==> src/rtl/serial_add_ctrl.sv <==
// Bit-serial add/subtract controller.
// It sequences one FA1 full-adder cell LSB-first through a carry flip-flop,
// and reports the sum, the carry-out and the signed overflow through a
// start/busy/done handshake.

// 1-bit full-adder cell shared by the serial datapath.
module FA1 (
    input  logic A,
    input  logic B,
    input  logic ci,
    output logic s,
    output logic co
);
    assign s  = A ^ B ^ ci;
    assign co = (A & B) | (ci & (A ^ B));
endmodule

module serial_add_ctrl #(
    parameter int WIDTH = 8
) (
    input  logic             clk,
    input  logic             rst,
    input  logic             start,
    input  logic             sub,
    input  logic [WIDTH-1:0] a,
    input  logic [WIDTH-1:0] b,
    output logic             busy,
    output logic             done,
    output logic [WIDTH-1:0] sum,
    output logic             cout,
    output logic             ovf
);
    localparam int CW = $clog2(WIDTH);

    typedef enum logic [1:0] {
        IDLE = 2'd0,
        RUN  = 2'd1,
        DONE = 2'd2
    } state_t;

    state_t           state_q, state_d;
    logic [WIDTH-1:0] opa_q, opa_d;
    logic [WIDTH-1:0] opb_q, opb_d;
    // Holds the WIDTH-1 result bits produced so far; the last bit comes
    // straight from the adder on the final edge.
    logic [WIDTH-2:0] res_q, res_d;
    logic             carry_q, carry_d;
    logic [CW-1:0]    cnt_q, cnt_d;
    logic [WIDTH-1:0] sum_q, sum_d;
    logic             cout_q, cout_d;
    logic             ovf_q, ovf_d;

    logic             fa_s;
    logic             fa_co;
    logic [WIDTH-1:0] shifted;
    logic             last_bit;

    FA1 u_fa (
        .A  (opa_q[0]),
        .B  (opb_q[0]),
        .ci (carry_q),
        .s  (fa_s),
        .co (fa_co)
    );

    assign shifted  = {fa_s, res_q};
    assign last_bit = (cnt_q == CW'(WIDTH - 1));

    // Next-state and datapath update logic.
    always_comb begin
        state_d = state_q;
        opa_d   = opa_q;
        opb_d   = opb_q;
        res_d   = res_q;
        carry_d = carry_q;
        cnt_d   = cnt_q;
        sum_d   = sum_q;
        cout_d  = cout_q;
        ovf_d   = ovf_q;

        unique case (state_q)
            IDLE: begin
                if (start) begin
                    opa_d   = a;
                    opb_d   = sub ? ~b : b;
                    carry_d = sub;
                    cnt_d   = '0;
                    res_d   = '0;
                    state_d = RUN;
                end
            end
            RUN: begin
                res_d   = shifted[WIDTH-1:1];
                opa_d   = {1'b0, opa_q[WIDTH-1:1]};
                opb_d   = {1'b0, opb_q[WIDTH-1:1]};
                carry_d = fa_co;
                cnt_d   = cnt_q + CW'(1);
                if (last_bit) begin
                    sum_d   = shifted;
                    cout_d  = fa_co;
                    ovf_d   = carry_q ^ fa_co;
                    state_d = DONE;
                end
            end
            DONE: begin
                state_d = IDLE;
            end
            default: begin
                state_d = IDLE;
            end
        endcase
    end

    // State and datapath registers with synchronous reset.
    always_ff @(posedge clk) begin
        if (rst) begin
            state_q <= IDLE;
            opa_q   <= '0;
            opb_q   <= '0;
            res_q   <= '0;
            carry_q <= 1'b0;
            cnt_q   <= '0;
            sum_q   <= '0;
            cout_q  <= 1'b0;
            ovf_q   <= 1'b0;
        end else begin
            state_q <= state_d;
            opa_q   <= opa_d;
            opb_q   <= opb_d;
            res_q   <= res_d;
            carry_q <= carry_d;
            cnt_q   <= cnt_d;
            sum_q   <= sum_d;
            cout_q  <= cout_d;
            ovf_q   <= ovf_d;
        end
    end

    assign busy = (state_q == RUN);
    assign done = (state_q == DONE);
    assign sum  = sum_q;
    assign cout = cout_q;
    assign ovf  = ovf_q;
endmodule
==> config.mk <==
export PLATFORM = asap7
export DESIGN_NAME = serial_add_ctrl
export DESIGN_NICKNAME = d
export VERILOG_FILES = /design/src/rtl/serial_add_ctrl.sv
export SDC_FILE = /design/constraint.sdc
export NUM_CORES = 1
export LEC_CHECK = 0
export BUFFER_PORTS_ARGS = -buffer_cell BUFx2_ASAP7_75t_R
export CAP_MARGIN = 0
export CORE_MARGIN = 1
export CORE_UTILIZATION = 46
export CORNER = TC
export CTS_CLUSTER_SIZE = 14
export DETAILED_ROUTE_END_ITERATION = 7
export PLACE_DENSITY = 0.71
export SYNTH_ARGS = -nofsm -noshare
export SYNTH_HDL_FRONTEND = slang
export SYNTH_SLANG_ARGS = --single-unit
==> constraint.sdc <==
# times in ps, capacitances in fF
create_clock -name clk -period 480 [get_ports clk]
set_input_delay 72 -clock clk [delete_from_list [all_inputs] [get_ports clk]]
set_output_delay 72 -clock clk [all_outputs]
set_load 2 [all_outputs]
==> Word level (Yosys, flattened, before mapping) <==
Index checks and enable logic that the tools add are counted.
{ "totals": {"reg_bits": 39, "output_inout_bits": 12, "input_bits": 20} }
{ "classes": {"bitwise": 7, "reduce_logical": 5, "mux": 14, "eq_ne": 5, "addsub": 1} }
{ "op_table": {"columns": ["cell", "n"], "rows": [
  ["$pmux W8 S2", 2],
  ["$mux W8", 3],
  ["$pmux W7 S2", 1],
  ["$not A8 Y8", 1],
  ["$mux W7", 1],
  ["$pmux W3 S2", 1],
  ["$reduce_and A2 Y1", 3],
  ["$mux W2", 2],
  ["$pmux W2 S2", 1],
  ["$add A3 B1 Y3 const B", 1],
  ["$eq A3 B3 Y1 const B", 1],
  ["$mux W3", 1],
  ["$xor A1 B1 Y1", 3],
  ["$and A1 B1 Y1", 2],
  ["$eq A2 B1 Y1 const B", 1],
  ["$eq A2 B2 Y1 const B", 1],
  ["$logic_not A2 Y1", 1],
  ["$ne A2 B1 Y1 const B", 1],
  ["$ne A2 B2 Y1 const B", 1],
  ["$pmux W1 S2", 1],
  ["$reduce_bool A2 Y1", 1],
  ["$mux W1", 1],
  ["$or A1 B1 Y1", 1]
]} }

==> Longest topological paths before layout <==
Gate-level depths: netlist of run 1.
{ "logic_depth": {"ltp_word": 4, "ltp_mapped": 6, "mapped_depth_nobuf": 5} }

==> Cells and area by module <==
From an unflattened synthesis of run 1, not the netlist that was laid out.
{ "hier_totals": {"cells_unflattened": 191, "hier_area_um2": 26.842} }
{ "by_module_without_submodules": {"columns": ["mod", "cells_each", "seq_area_each_um2", "n_inst", "area_each_um2"], "rows": [
  ["serial_add_ctrl", 188, 11.372, 1, 26.492],
  ["FA1", 3, 0.000, 1, 0.350]
]} }

==> Worst setup path before layout of run 1 <==
Ideal clock, no wire load.
{ "synth_path": {"kind": "register to output", "start": "reg state_q[0]", "end": "out busy", "path_buffers": 1, "stages_incl_launch_ff": 5, "t_required_ps": 408.0, "arrival_ps": 146.4, "setup_slack_ps": 261.6, "cell_sequence": "DFFHQNx1 -> INVx3 -> NAND2x1 -> INVx1 -> BUFx3"} }
{ "synth_via": {"elab_chain_len": 1} }
{ "synth_lines": {"columns": ["element", "line", "text"], "rows": [
  ["start, declared", "41", "state_t state_q, state_d;"],
  ["start signal, assigned", "127", "state_q <= state_d;"],
  ["$eq A2 B1 Y1", "139", "assign busy = (state_q == RUN);"],
  ["end, declared", "27", "output logic busy,"]
]} }
Every way passes these cells.

==> Final worst setup path of run 1 <==
Ends and elaborated chain as after synthesis.

==> results of run 1 <==
## report_power, final
part	total (µW)	switching, µW	internal [µW]
sequential	106	3.94	102
combinational	30.1	15.6	14.5
clock	54.2	31.0	23.1
## worst max-delay path by stage
stage | startpoint | to | slack (ps) | depth (start not counted)
floorplan | state_q[0]$_SDFFE_PP0P_ | busy | 262 | 4
global placement | rst | opa_q[3]$_SDFFE_PP0P_ | 203 | 4
detailed placement | rst | opa_q[3]$_SDFFE_PP0P_ | 199 | 4
CTS | state_q[0]$_SDFFE_PP0P_ | busy | 155 | 4
global route | state_q[0]$_SDFFE_PP0P_ | busy | 143 | 4
finish | state_q[0]$_SDFFE_PP0P_ | busy | 155 | 4
## worst register-to-register path, stage by stage, from the launching register on
cell and delay [ps]:
DFFHQNx1 83, INVx3 22, OAI21x1 77, AO22x1 50
AND2x2 20
## state kept, by name (all words and copies together), names as in the netlist
signal and cells:
carry_q 1, opb_q 8, ovf 1, cnt_q 3, sum 8, res_q 7, state_q 2, opa_q 8
cout 1
## cell type report
class,instances,area share [%]
repair buffers,32,7.846
multi-input cells,110,43.23
inverters,22,3.363
flip-flops and latches,39,38.01
clock buffers,7,2.290
well taps,54,5.263
## cell usage after synthesis, types with 3 or more instances
| library cell | n | share of area [%] |
|---|---|---|
| AND2x2 | 13 | 4.3 |
| AO221x1 | 7 | 3.9 |
| BUFx2 | 6 | 1.7 |
| INVx1 | 20 | 3.3 |
| BUFx3 | 5 | 1.7 |
| XNOR2x2 | 8 | 4.8 |
| OA21x2 | 10 | 3.9 |
| NAND2x1 | 9 | 3.0 |
| AOI21x1 | 16 | 7.0 |
| OAI22x1 | 8 | 4.4 |
| NOR2x1 | 3 | 0.99 |
| AOI221x1 | 5 | 3.9 |
| AO21x1 | 11 | 3.6 |
| DFFHQNx1 | 39 | 43 |
| OR3x1 | 5 | 1.7 |
## per-stage QoR
stage	hold slack, ps	power, µW
2_1_floorplan	50.66	136.1
3_3_place_gp	51.99	139.8
3_5_place_dp	52.72	140.0
4_1_cts	41.55	190.2
5_1_grt	41.02	194.4
6_report	42.18	189.8
## cells by family (layout without fill, tap and decap cells)
group	count (synthesis)	count (layout)
AOI/OAI and AO/OA	65	65
xor gates and xnor gates	10	10
adders and majority gates	1	1
buffers and inverters	35	61
DFF	39	39
and+or+nand+nor	34	34
## per-layer routing
metal / vias up / GRT usage (%) / routed length (µm)
M7: - / 0 / 0
M6: 0 / 0 / 0
M5: 0 / 2.334 / 17
M4: 21 / 3.193 / 35
M3: 70 / 11.41 / 190
M2: 893 / 12.37 / 162
M1: 679 / - / -
==> impl_results.rst, run 1 <==
.. list-table::
   :header-rows: 1

   * - Metric
     - Value
   * - Post-synthesis cell type count
     - 28
   * - Combined area of all synthesized cells
     - between 20 and 30 µm²
   * - Vias
     - 1663
   * - DRT iter0 DRCs
     - 15
   * - Top cell family by delay on the critical path
     - buffers and inverters
   * - Insertion delay of the later-clocked pin in the worst-skew pair
     - approximately 53 ps
   * - Worst slew margin relative to its limit
     - a little over half
   * - Via/cell ratio
     - between 6 and 7
   * - Die area
     - around 92 µm²
   * - Highest Clock Rate
     - approximately 3 GHz
   * - Core area
     - 55.11 µm²
   * - Worst setup margin
     - between 150 and 200 ps
   * - Remaining Overflow, GRT
     - 0
   * - Hold Violations, Final
     - 0
   * - Buffer count from post-CTS setup fixing
     - 0
   * - Number of antenna repair diodes
     - 0
   * - Worst-path fanout max
     - 11
   * - Number of hold-repair buffers added at the cts stage
     - 0
   * - Type of destination of the critical path
     - output pin
   * - Warnings, synthesis
     - 1
   * - Die Y
     - around 9.6 µm
   * - Launch instance of the worst min-delay path
     - a[1]
   * - Startpoint of the lowest-slack register-to-register path
     - state_q[0]$_SDFFE_PP0P_
   * - Fill cells
     - 300
   * - Fraction of the mapped netlist area in adder cells
     - less than 1%
   * - TNS Setup
     - 0 ps
   * - Post-Synthesis Cells
     - roughly 180
   * - FFs w/ async S/R, synth
     - 0%
   * - Multi-input gate area in the final layout
     - around 13 µm²
   * - GR Util All Layers
     - roughly 6.0%
   * - Synth Register Bits
     - 39
   * - Setup repair after global routing missed its margin
     - no
   * - Total iterations of the first detailed-routing run
     - 3
   * - Critical path class
     - register to output pin
   * - Mean area per synthesized cell
     - 0.1439 µm²
   * - Hold/Removal Path Class
     - input pin to register
   * - Clock Sink Count
     - 39
   * - CTS HTree Levels
     - 2
   * - Clock transition at the registers of the reported paths
     - ~36 ps
   * - CTS Root Cell
     - BUFx2
   * - Post-placement setup slack
     - 199.5 ps
   * - Capture instance of the worst register-to-register path
     - opb_q[7]$_SDFFE_PP0P_
   * - Compound-Gate Fraction of Synth Area
     - between 30% and 40%
   * - Measured slew at the worst slew-check pin
     - approximately 150 ps
   * - DR WL/cell
     - approximately 1.5 µm
   * - Design area
     - 29.92 µm²
   * - Leak
     - ~0.024 µW
   * - Count of antenna-violating nets left after detailed routing
     - 0
   * - Clk_skew
     - about 4.7 ps
   * - Total I/O pin count
     - 32
   * - Sum of net half-perimeters after detailed placement
     - around 290 µm
   * - Most frequent cells in the layout
     - DFFHQNx1, BUFx2, INVx1, AOI21x1, AND2x2
   * - Layout Area Growth over Synthesis
     - 13.00%
   * - Final GP Congestion
     - between 0.5 and 0.6
   * - Result of the run
     - finished, final reports clean
   * - Max Cap Violations
     - 0
   * - Port buffer count
     - 31
   * - Buffer depth of the longest clock path
     - 2
   * - Final Instance Count excl. Fillers
     - between 200 and 300
   * - Effective utilization at floorplan
     - between 40% and 50%
   * - Share of cells above drive strength 1
     - a little over a third
   * - Placed standard-cell area
     - between 20 and 30 µm²
   * - Global-route wire length before repair
     - 682 µm
   * - Slack of the worst reg-to-reg path
     - ~220 ps
   * - Required @ worst endpoint
     - between 400 and 500 ps
   * - # setup viols final
     - 0
   * - Number of instances in the placed design
     - 257
   * - Number of cells traversed by the worst register-to-register path
     - 4
   * - Slew Limit Fails
     - 0
   * - Mapped Nets
     - 205
   * - Number of global-route vias before repair
     - between 1500 and 2000
   * - Dominant combinational cell family by area after synthesis
     - compound AO/OA/AOI/OAI gates
   * - Post-route clock period utilization
     - between 60% and 70%
   * - Total Wirelength
     - roughly 410 µm
   * - Pin count of the biggest net entering global routing
     - 27
   * - CP Launch Type
     - register
   * - Power density over cell area
     - 6345 nW/µm²
   * - Final core area utilization
     - between 50% and 60%
   * - Remaining routing DRC violations
     - 0
   * - Peak supply drop
     - 1269 µV
   * - Register area share after synthesis
     - a little over two fifths
   * - Maximum single-stage delay on the critical path
     - between 80 and 90 ps
   * - Die outline width
     - approximately 9.6 µm
   * - Critical path buffers and inverters
     - 3
   * - Clock tree from TritonCTS
     - built
   * - Worst path arrival time
     - approximately 250 ps
   * - Final critical-path required period
     - about 320 ps
   * - WHS Path Cells
     - 3
   * - Top FF cell, synth
     - DFFHQNx1
   * - Xor/xnor share of the synthesized area
     - about 6.1%
   * - CP cell instances
     - INVx3, NAND2x1, INVx1, BUFx2
   * - Sequential standard cell area
     - about 11 µm²
   * - Row cnt
     - 27
   * - Most frequent standard cell in the layout excluding fill and tap cells
     - DFFHQNx1
   * - Critical-path cell with the highest stage delay
     - DFFHQNx1
   * - Worst Hold Endpoint
     - opa_q[1]$_SDFFE_PP0P_
   * - Resized cells post-CTS
     - 0
   * - Basic-gate share of the synthesized area counting and, or, nand and nor cells
     - 11.51%
   * - Number of buffers created by CTS
     - 5
   * - Final nets
     - between 200 and 250
Note: power is estimated with default switching activity, not from simulation.
==> inputs of run 2 (changes only) <==
--- a/config.mk
+++ b/config.mk
@@ -12,7 +12,7 @@
 export CORNER = TC
 export CTS_CLUSTER_SIZE = 14
 export DETAILED_ROUTE_END_ITERATION = 7
-export PLACE_DENSITY = 0.71
+export PLACE_DENSITY = 0.74
 export SYNTH_ARGS = -nofsm -noshare
 export SYNTH_HDL_FRONTEND = slang
 export SYNTH_SLANG_ARGS = --single-unit
==> constraint.sdc (replaced) <==
# times in ps, capacitances in fF
create_clock -name clk -period 280 [get_ports clk]
set_input_delay 42 -clock clk [delete_from_list [all_inputs] [get_ports clk]]
set_output_delay 42 -clock clk [all_outputs]
set_load 2 [all_outputs]
==> run 2 against run 1 <==
Die area unchanged. Power grew 72%. Clock skew shrank 0.81 ps. Highest routed layer unchanged.
==> impl_results.rst, run 2 (synthesis gave the netlist of run 1 again) <==
.. list-table::
   :header-rows: 1

   * - Metric
     - Value
   * - Number of hold-repair buffers added at the cts stage
     - 0
   * - Insertion delay of the later-clocked pin in the worst-skew pair
     - between 50 and 60 ps
   * - Number of antenna repair diodes
     - 0
   * - Clock Sink Count
     - 39
   * - Layout Area Growth over Synthesis
     - 14.43%
   * - Clock tree from TritonCTS
     - built
   * - WHS Path Cells
     - 3
   * - Die Y
     - between 9 and 10 µm
   * - Total iterations of the first detailed-routing run
     - 2
   * - Share of cells above drive strength 1
     - 38.79%
   * - Startpoint of the lowest-slack register-to-register path
     - state_q[1]$_SDFFE_PP0P_
   * - Final GP Congestion
     - 0.5049
   * - Peak supply drop
     - 2412 µV
   * - Number of cells traversed by the worst register-to-register path
     - 4
   * - Global-route wire length before repair
     - just under 700 µm
   * - Flop pwr share
     - a little under three fifths
   * - Worst slew margin relative to its limit
     - 70.31%
   * - Net switching power figure
     - ~86 µW
   * - Sum of net half-perimeters after detailed placement
     - around 300 µm
   * - CTS HTree Levels
     - 2
   * - Die outline width
     - around 9.6 µm
   * - Power density over cell area
     - between 10000 and 15000 nW/µm²
   * - Effective utilization at floorplan
     - about half
   * - Clk_skew
     - about 3.8 ps
   * - Buffer depth of the longest clock path
     - 2
   * - Remaining Overflow, GRT
     - 0
   * - Slack of the worst reg-to-reg path
     - roughly 45 ps
   * - Measured slew at the worst slew-check pin
     - between 90 and 100 ps
   * - Worst-path fanout max
     - 11
   * - Cell-internal power
     - between 200 and 250 µW
   * - Post-route clock period utilization
     - 92.95%
   * - Launch instance of the worst min-delay path
     - a[1]
   * - DRT iter0 DRCs
     - 42
   * - Critical path origin
     - state_q[1]$_SDFFE_PP0P_
   * - Clock transition at the registers of the reported paths
     - 34 ps
   * - Total I/O pin count
     - 32
   * - Vias
     - about 1600
   * - Busiest metal layer after global routing
     - M2
   * - Clock group share of total power
     - 28.1%
   * - DR WL/cell
     - 1.500 µm
   * - GR M4 Demand/Resource
     - under 10%
   * - CTS Root Cell
     - BUFx2
   * - Worst Hold Endpoint
     - opa_q[1]$_SDFFE_PP0P_
   * - Core area
     - about 55 µm²
   * - Hold Violations, Final
     - 0
   * - Port buffer count
     - 31
   * - Global-route track usage on M2
     - roughly 13%
   * - # setup viols final
     - 0
   * - Count of antenna-violating nets left after detailed routing
     - 0
   * - Slew Limit Fails
     - 0
   * - Remaining routing DRC violations
     - 0
   * - Die area
     - 91.89 µm²
   * - Final nets
     - between 200 and 250
   * - TNS Setup
     - 0 ps
   * - Highest Clock Rate
     - roughly 3.8 GHz
   * - Max Cap Violations
     - 0
   * - Result of the run
     - finished, final reports clean
   * - Grt M3 use
     - 11.76%
   * - Most frequent cells in the layout
     - DFFHQNx1, BUFx2, INVx1, AOI21x1, AND2x2
   * - Buffer count from post-CTS setup fixing
     - 0
   * - Type of destination of the critical path
     - output pin
   * - Leak
     - between 0.02 and 0.025 µW
   * - Number of global-route vias before repair
     - ~1600
   * - Capture instance of the worst register-to-register path
     - ovf$_SDFFE_PP0P_
   * - Via/cell ratio
     - 6.119
   * - Combinational power share
     - between 10% and 20%
   * - Setup repair after global routing missed its margin
     - no
   * - Row cnt
     - 27
   * - Total Wirelength
     - approximately 400 µm
   * - Number of buffers created by CTS
     - 5
   * - Critical path class
     - register to output pin
   * - Post-placement setup slack
     - between 40 and 50 ps
   * - GR Util All Layers
     - ~6%
   * - Required @ worst endpoint
     - between 200 and 250 ps
   * - Hold/Removal Path Class
     - input pin to register
   * - Share of total power consumed by net switching
     - 26.27%
   * - Final critical-path required period
     - between 200 and 300 ps
   * - Worst path arrival time
     - 218 ps
   * - Worst setup margin
     - about 20 ps
   * - Pin count of the biggest net entering global routing
     - 26
   * - CP Launch Type
     - register
run 2: layout make-up:
type,count,area (µm²)
inverter,22,1.021
fill,308,24.82
timing repair buffer,35,2.668
multi-input combinational,110,12.93
clock buffer,8,0.7144
tap,54,1.575
sequential,39,11.39
run 2: how the worst max path moves through the flow:
stage                                  to  cells after the start
floorplan           cnt_q[1]$_SDFFE_PP0P_                      5
global placement         ovf$_SDFFE_PP0P_                      4
detailed placement       ovf$_SDFFE_PP0P_                      4
CTS                                  busy                      3
global route                         busy                      3
finish                               busy                      3
run 2: routing by layer:
layer | wire length, µm | up-vias
M5 | 13 | 0
M6 | 0 | 0
M3 | 190 | 63
M4 | 33 | 18
M7 | 0 | -
M2 | 165 | 873
M1 | - | 686
run 2: metrics by stage:
stage | hold slack (ps) | cell area [µm²] | std cells | power (µW) | utilization, %
2_1_floorplan | 50.66 | 26.48 | 184 | 233.3 | -
5_1_grt | 13.33 | 30.30 | 268 | 335.1 | 54.97
3_5_place_dp | 52.59 | 29.55 | 260 | 241.9 | 53.62
4_1_cts | 14.01 | 30.28 | 268 | 327.8 | 54.95
3_3_place_gp | 52.29 | 29.55 | 260 | 241.5 | 53.62
6_report | 15.01 | 30.30 | 268 | 326.2 | 54.97
run 2: power by group through the flow:
stage | sequential, µW | combinational (µW) | clock (µW)
final | 181 | 53.9 | 91.7
after global routing | 181 | 57.1 | 97.0
after CTS | 181 | 54.3 | 93.0
after detailed placement | 188 | 54.2 | 0
after global placement | 188 | 53.7 | 0
after floorplan | 187 | 45.8 | 0
run 2: timing repair:
item	4_1_cts	5_1_grt
setup endpoints to repair	1	1
cloned	0	0
resized for setup	1	1
run 2: worst max-delay path, cell delays in order, from the launching register on:
cell	delay, ps
DFFHQNx2	83
NAND2x1	29
INVx2	24
BUFx2	30
==> inputs of run 3 (changes only) <==
==> constraint.sdc (replaced) <==
# times in ps, capacitances in fF
create_clock -name clk -period 280 [get_ports clk]
set_input_delay 14 -clock clk [delete_from_list [all_inputs] [get_ports clk]]
set_output_delay 14 -clock clk [all_outputs]
set_load 2 [all_outputs]
==> run 3 against run 2 <==
Via count up 3.0%. Worst hold slack worse by 13 ps. Largest power group unchanged. Sequential power about the same. Flip-flop and latch count unchanged. Register-to-register slack worse by 6 ps. Worst setup slack better by 0.47 ps. Design area up 2.0%. Critical path depth unchanged.
==> impl_results.rst, run 3 (synthesis gave the netlist of run 1 again) <==
.. list-table::
   :header-rows: 1

   * - Metric
     - Value
   * - Port buffer count
     - 31
   * - Required @ worst endpoint
     - 266 ps
   * - Maximum single-stage delay on the critical path
     - approximately 83 ps
   * - Share of cells above drive strength 1
     - 40.36%
   * - # setup viols final
     - 0
   * - Max Cap Violations
     - 0
   * - Die outline width
     - 9.586 µm
   * - Final nets
     - 243
   * - Via/cell ratio
     - roughly 6
   * - CTS Root Cell
     - BUFx2
   * - Leak
     - about 0.025 µW
   * - Final core area utilization
     - 56.06%
   * - TNS Setup
     - 0 ps
   * - Highest Clock Rate
     - around 3.8 GHz
   * - Number of global-route vias before repair
     - 1650
   * - Vias
     - about 1700
   * - Count of antenna-violating nets left after detailed routing
     - 0
   * - Sum of net half-perimeters after detailed placement
     - ~290 µm
   * - Flop pwr share
     - 55.9%
   * - Remaining routing DRC violations
     - 0
   * - Total I/O pin count
     - 32
   * - Clock Sink Count
     - 39
   * - Power density over cell area
     - about 10000 nW/µm²
   * - Critical path class
     - register to output pin
   * - Layout Area Growth over Synthesis
     - 16.69%
   * - Hold/Removal Path Class
     - input pin to register
   * - CTS HTree Levels
     - 2
   * - Type of destination of the critical path
     - output pin
   * - Design area
     - approximately 30 µm²
   * - Clock tree from TritonCTS
     - built
   * - Core area
     - around 55 µm²
   * - Clock transition at the registers of the reported paths
     - between 30 and 40 ps
   * - Total power
     - about 320 µW
   * - Worst slew margin relative to its limit
     - 69.81%
   * - Remaining Overflow, GRT
     - 0
   * - CP cell instances
     - NAND2x1, INVx1, BUFx2
   * - Buffer depth of the longest clock path
     - 2
   * - Capture instance of the worst register-to-register path
     - ovf$_SDFFE_PP0P_
   * - Net switching power figure
     - 86.17 µW
   * - Most frequent standard cell in the layout excluding fill and tap cells
     - BUFx2
   * - Setup repair after global routing missed its margin
     - no
   * - Final critical-path required period
     - about 260 ps
   * - Pin count of the biggest net entering global routing
     - 26
   * - Critical-path cell with the highest stage delay
     - DFFHQNx1
   * - Global-route wire length before repair
     - a little under 700 µm
   * - Row cnt
     - 27
   * - Peak supply drop
     - roughly 2300 µV
   * - Total iterations of the first detailed-routing run
     - 2
   * - WHS Path Cells
     - 4
   * - DR WL/cell
     - roughly 1.5 µm
   * - CP Launch Type
     - register
   * - Clk_skew
     - around 4.1 ps
   * - Number of buffers created by CTS
     - 5
   * - Worst path arrival time
     - between 200 and 250 ps
   * - Measured slew at the worst slew-check pin
     - 96.62 ps
   * - Effective utilization at floorplan
     - a little under 50%
   * - Die Y
     - 9.586 µm
   * - Launch instance of the worst min-delay path
     - a[1]
   * - Result of the run
     - finished, final reports clean
   * - Number of cells traversed by the worst register-to-register path
     - 4
   * - Insertion delay of the later-clocked pin in the worst-skew pair
     - approximately 53 ps
   * - Combinational power share
     - ~17%
   * - Total Wirelength
     - between 400 and 500 µm
   * - Startpoint of the lowest-slack register-to-register path
     - state_q[1]$_SDFFE_PP0P_
   * - Fill cells
     - about 300
   * - Die area
     - approximately 92 µm²
   * - Hold Violations, Final
     - 0
   * - Placed standard-cell area
     - 29.64 µm²
   * - Slew Limit Fails
     - 0
   * - Post-route clock period utilization
     - about 93%
   * - Number of antenna repair diodes
     - 0
   * - Final GP Congestion
     - a little over 0.5
   * - Worst Hold Endpoint
     - opa_q[1]$_SDFFE_PP0P_
   * - Share of total power consumed by net switching
     - a little over a quarter
   * - GR Util All Layers
     - approximately 6%
   * - Slack of the worst reg-to-reg path
     - approximately 39 ps
   * - Cell-internal power
     - ~240 µW
   * - Clock group share of total power
     - 26.8%
   * - DRT iter0 DRCs
     - 45
   * - Most frequent cells in the layout
     - BUFx2, DFFHQNx1, INVx1, AOI21x1, AND2x2
   * - Worst-path fanout max
     - 11
run 3: changes by cell type in the layout (fill, tap and decap cells not counted), sizes merged:
cell,previous run,this run
BUF,43,52
run 3: final cells by class:
cell class | instances | area [µm²] | area share [%]
Sequential cell | 39 | 11.37 | 36.81
Timing Repair Buffer | 44 | 3.339 | 10.81
Inverter | 22 | 1.006 | 3.256
Clock buffer | 8 | 0.6707 | 2.171
Tap cell | 54 | 1.575 | 5.097
Multi-Input combinational cell | 110 | 12.93 | 41.86
run 3: worst max-delay path by stage:
| stage | startpoint | to | slack (ps) | cells after the start |
|---|---|---|---|---|
| 2_1_floorplan | state_q[0]$_SDFFE_PP0P_ | cnt_q[1]$_SDFFE_PP0P_ | 62 | 5 |
| 3_3_place_gp | state_q[1]$_SDFFE_PP0P_ | ovf$_SDFFE_PP0P_ | 44 | 4 |
| 3_5_place_dp | state_q[1]$_SDFFE_PP0P_ | ovf$_SDFFE_PP0P_ | 40 | 4 |
| 4_1_cts | state_q[1]$_SDFFE_PP0P_ | busy | 18 | 3 |
| 5_1_grt | state_q[1]$_SDFFE_PP0P_ | busy | 8 | 3 |
| 6_report | state_q[1]$_SDFFE_PP0P_ | busy | 20 | 3 |
run 3: power groups by stage:
stage / registers [µW] / clock network, µW / logic [µW]
after global routing: 181 / 91.5 / 59.0
after global placement: 188 / 0 / 54.1
final: 181 / 86.5 / 56.0
after CTS: 181 / 87.7 / 56.3
after floorplan: 187 / 0 / 45.8
after detailed placement: 188 / 0 / 54.5
run 3: what timing repair did:
item                                   CTS  global route
setup buffers                            0             0
endpoints found under the hold margin    8             0
hold buffers                             8             0
resized for setup                        0             0
setup endpoints to repair                0             0
run 3: metal layers:
| layer | track usage [%] | routed length [µm] |
|---|---|---|
| M7 | 0 | 0 |
| M6 | 0 | 0 |
| M5 | 2.192 | 14 |
| M4 | 3.193 | 33 |
| M3 | 11.20 | 189 |
| M2 | 12.51 | 166 |
run 3: worst max-delay path: cells and delay by family, from the launching register on:
family | cells | cell delay [ps]
simple gates | 1 | 33
buf+inv | 2 | 76
flops | 1 | 83
run 3: metrics by stage:
step           setup WS (ps)  cells  hold slack [ps]
2_1_floorplan          62.32    184            28.10
3_3_place_gp           43.90    261            47.52
3_5_place_dp           40.43    261            48.16
4_1_cts                18.40    277           0.8953
5_1_grt                8.418    277           0.9514
6_report               20.22    277            2.348
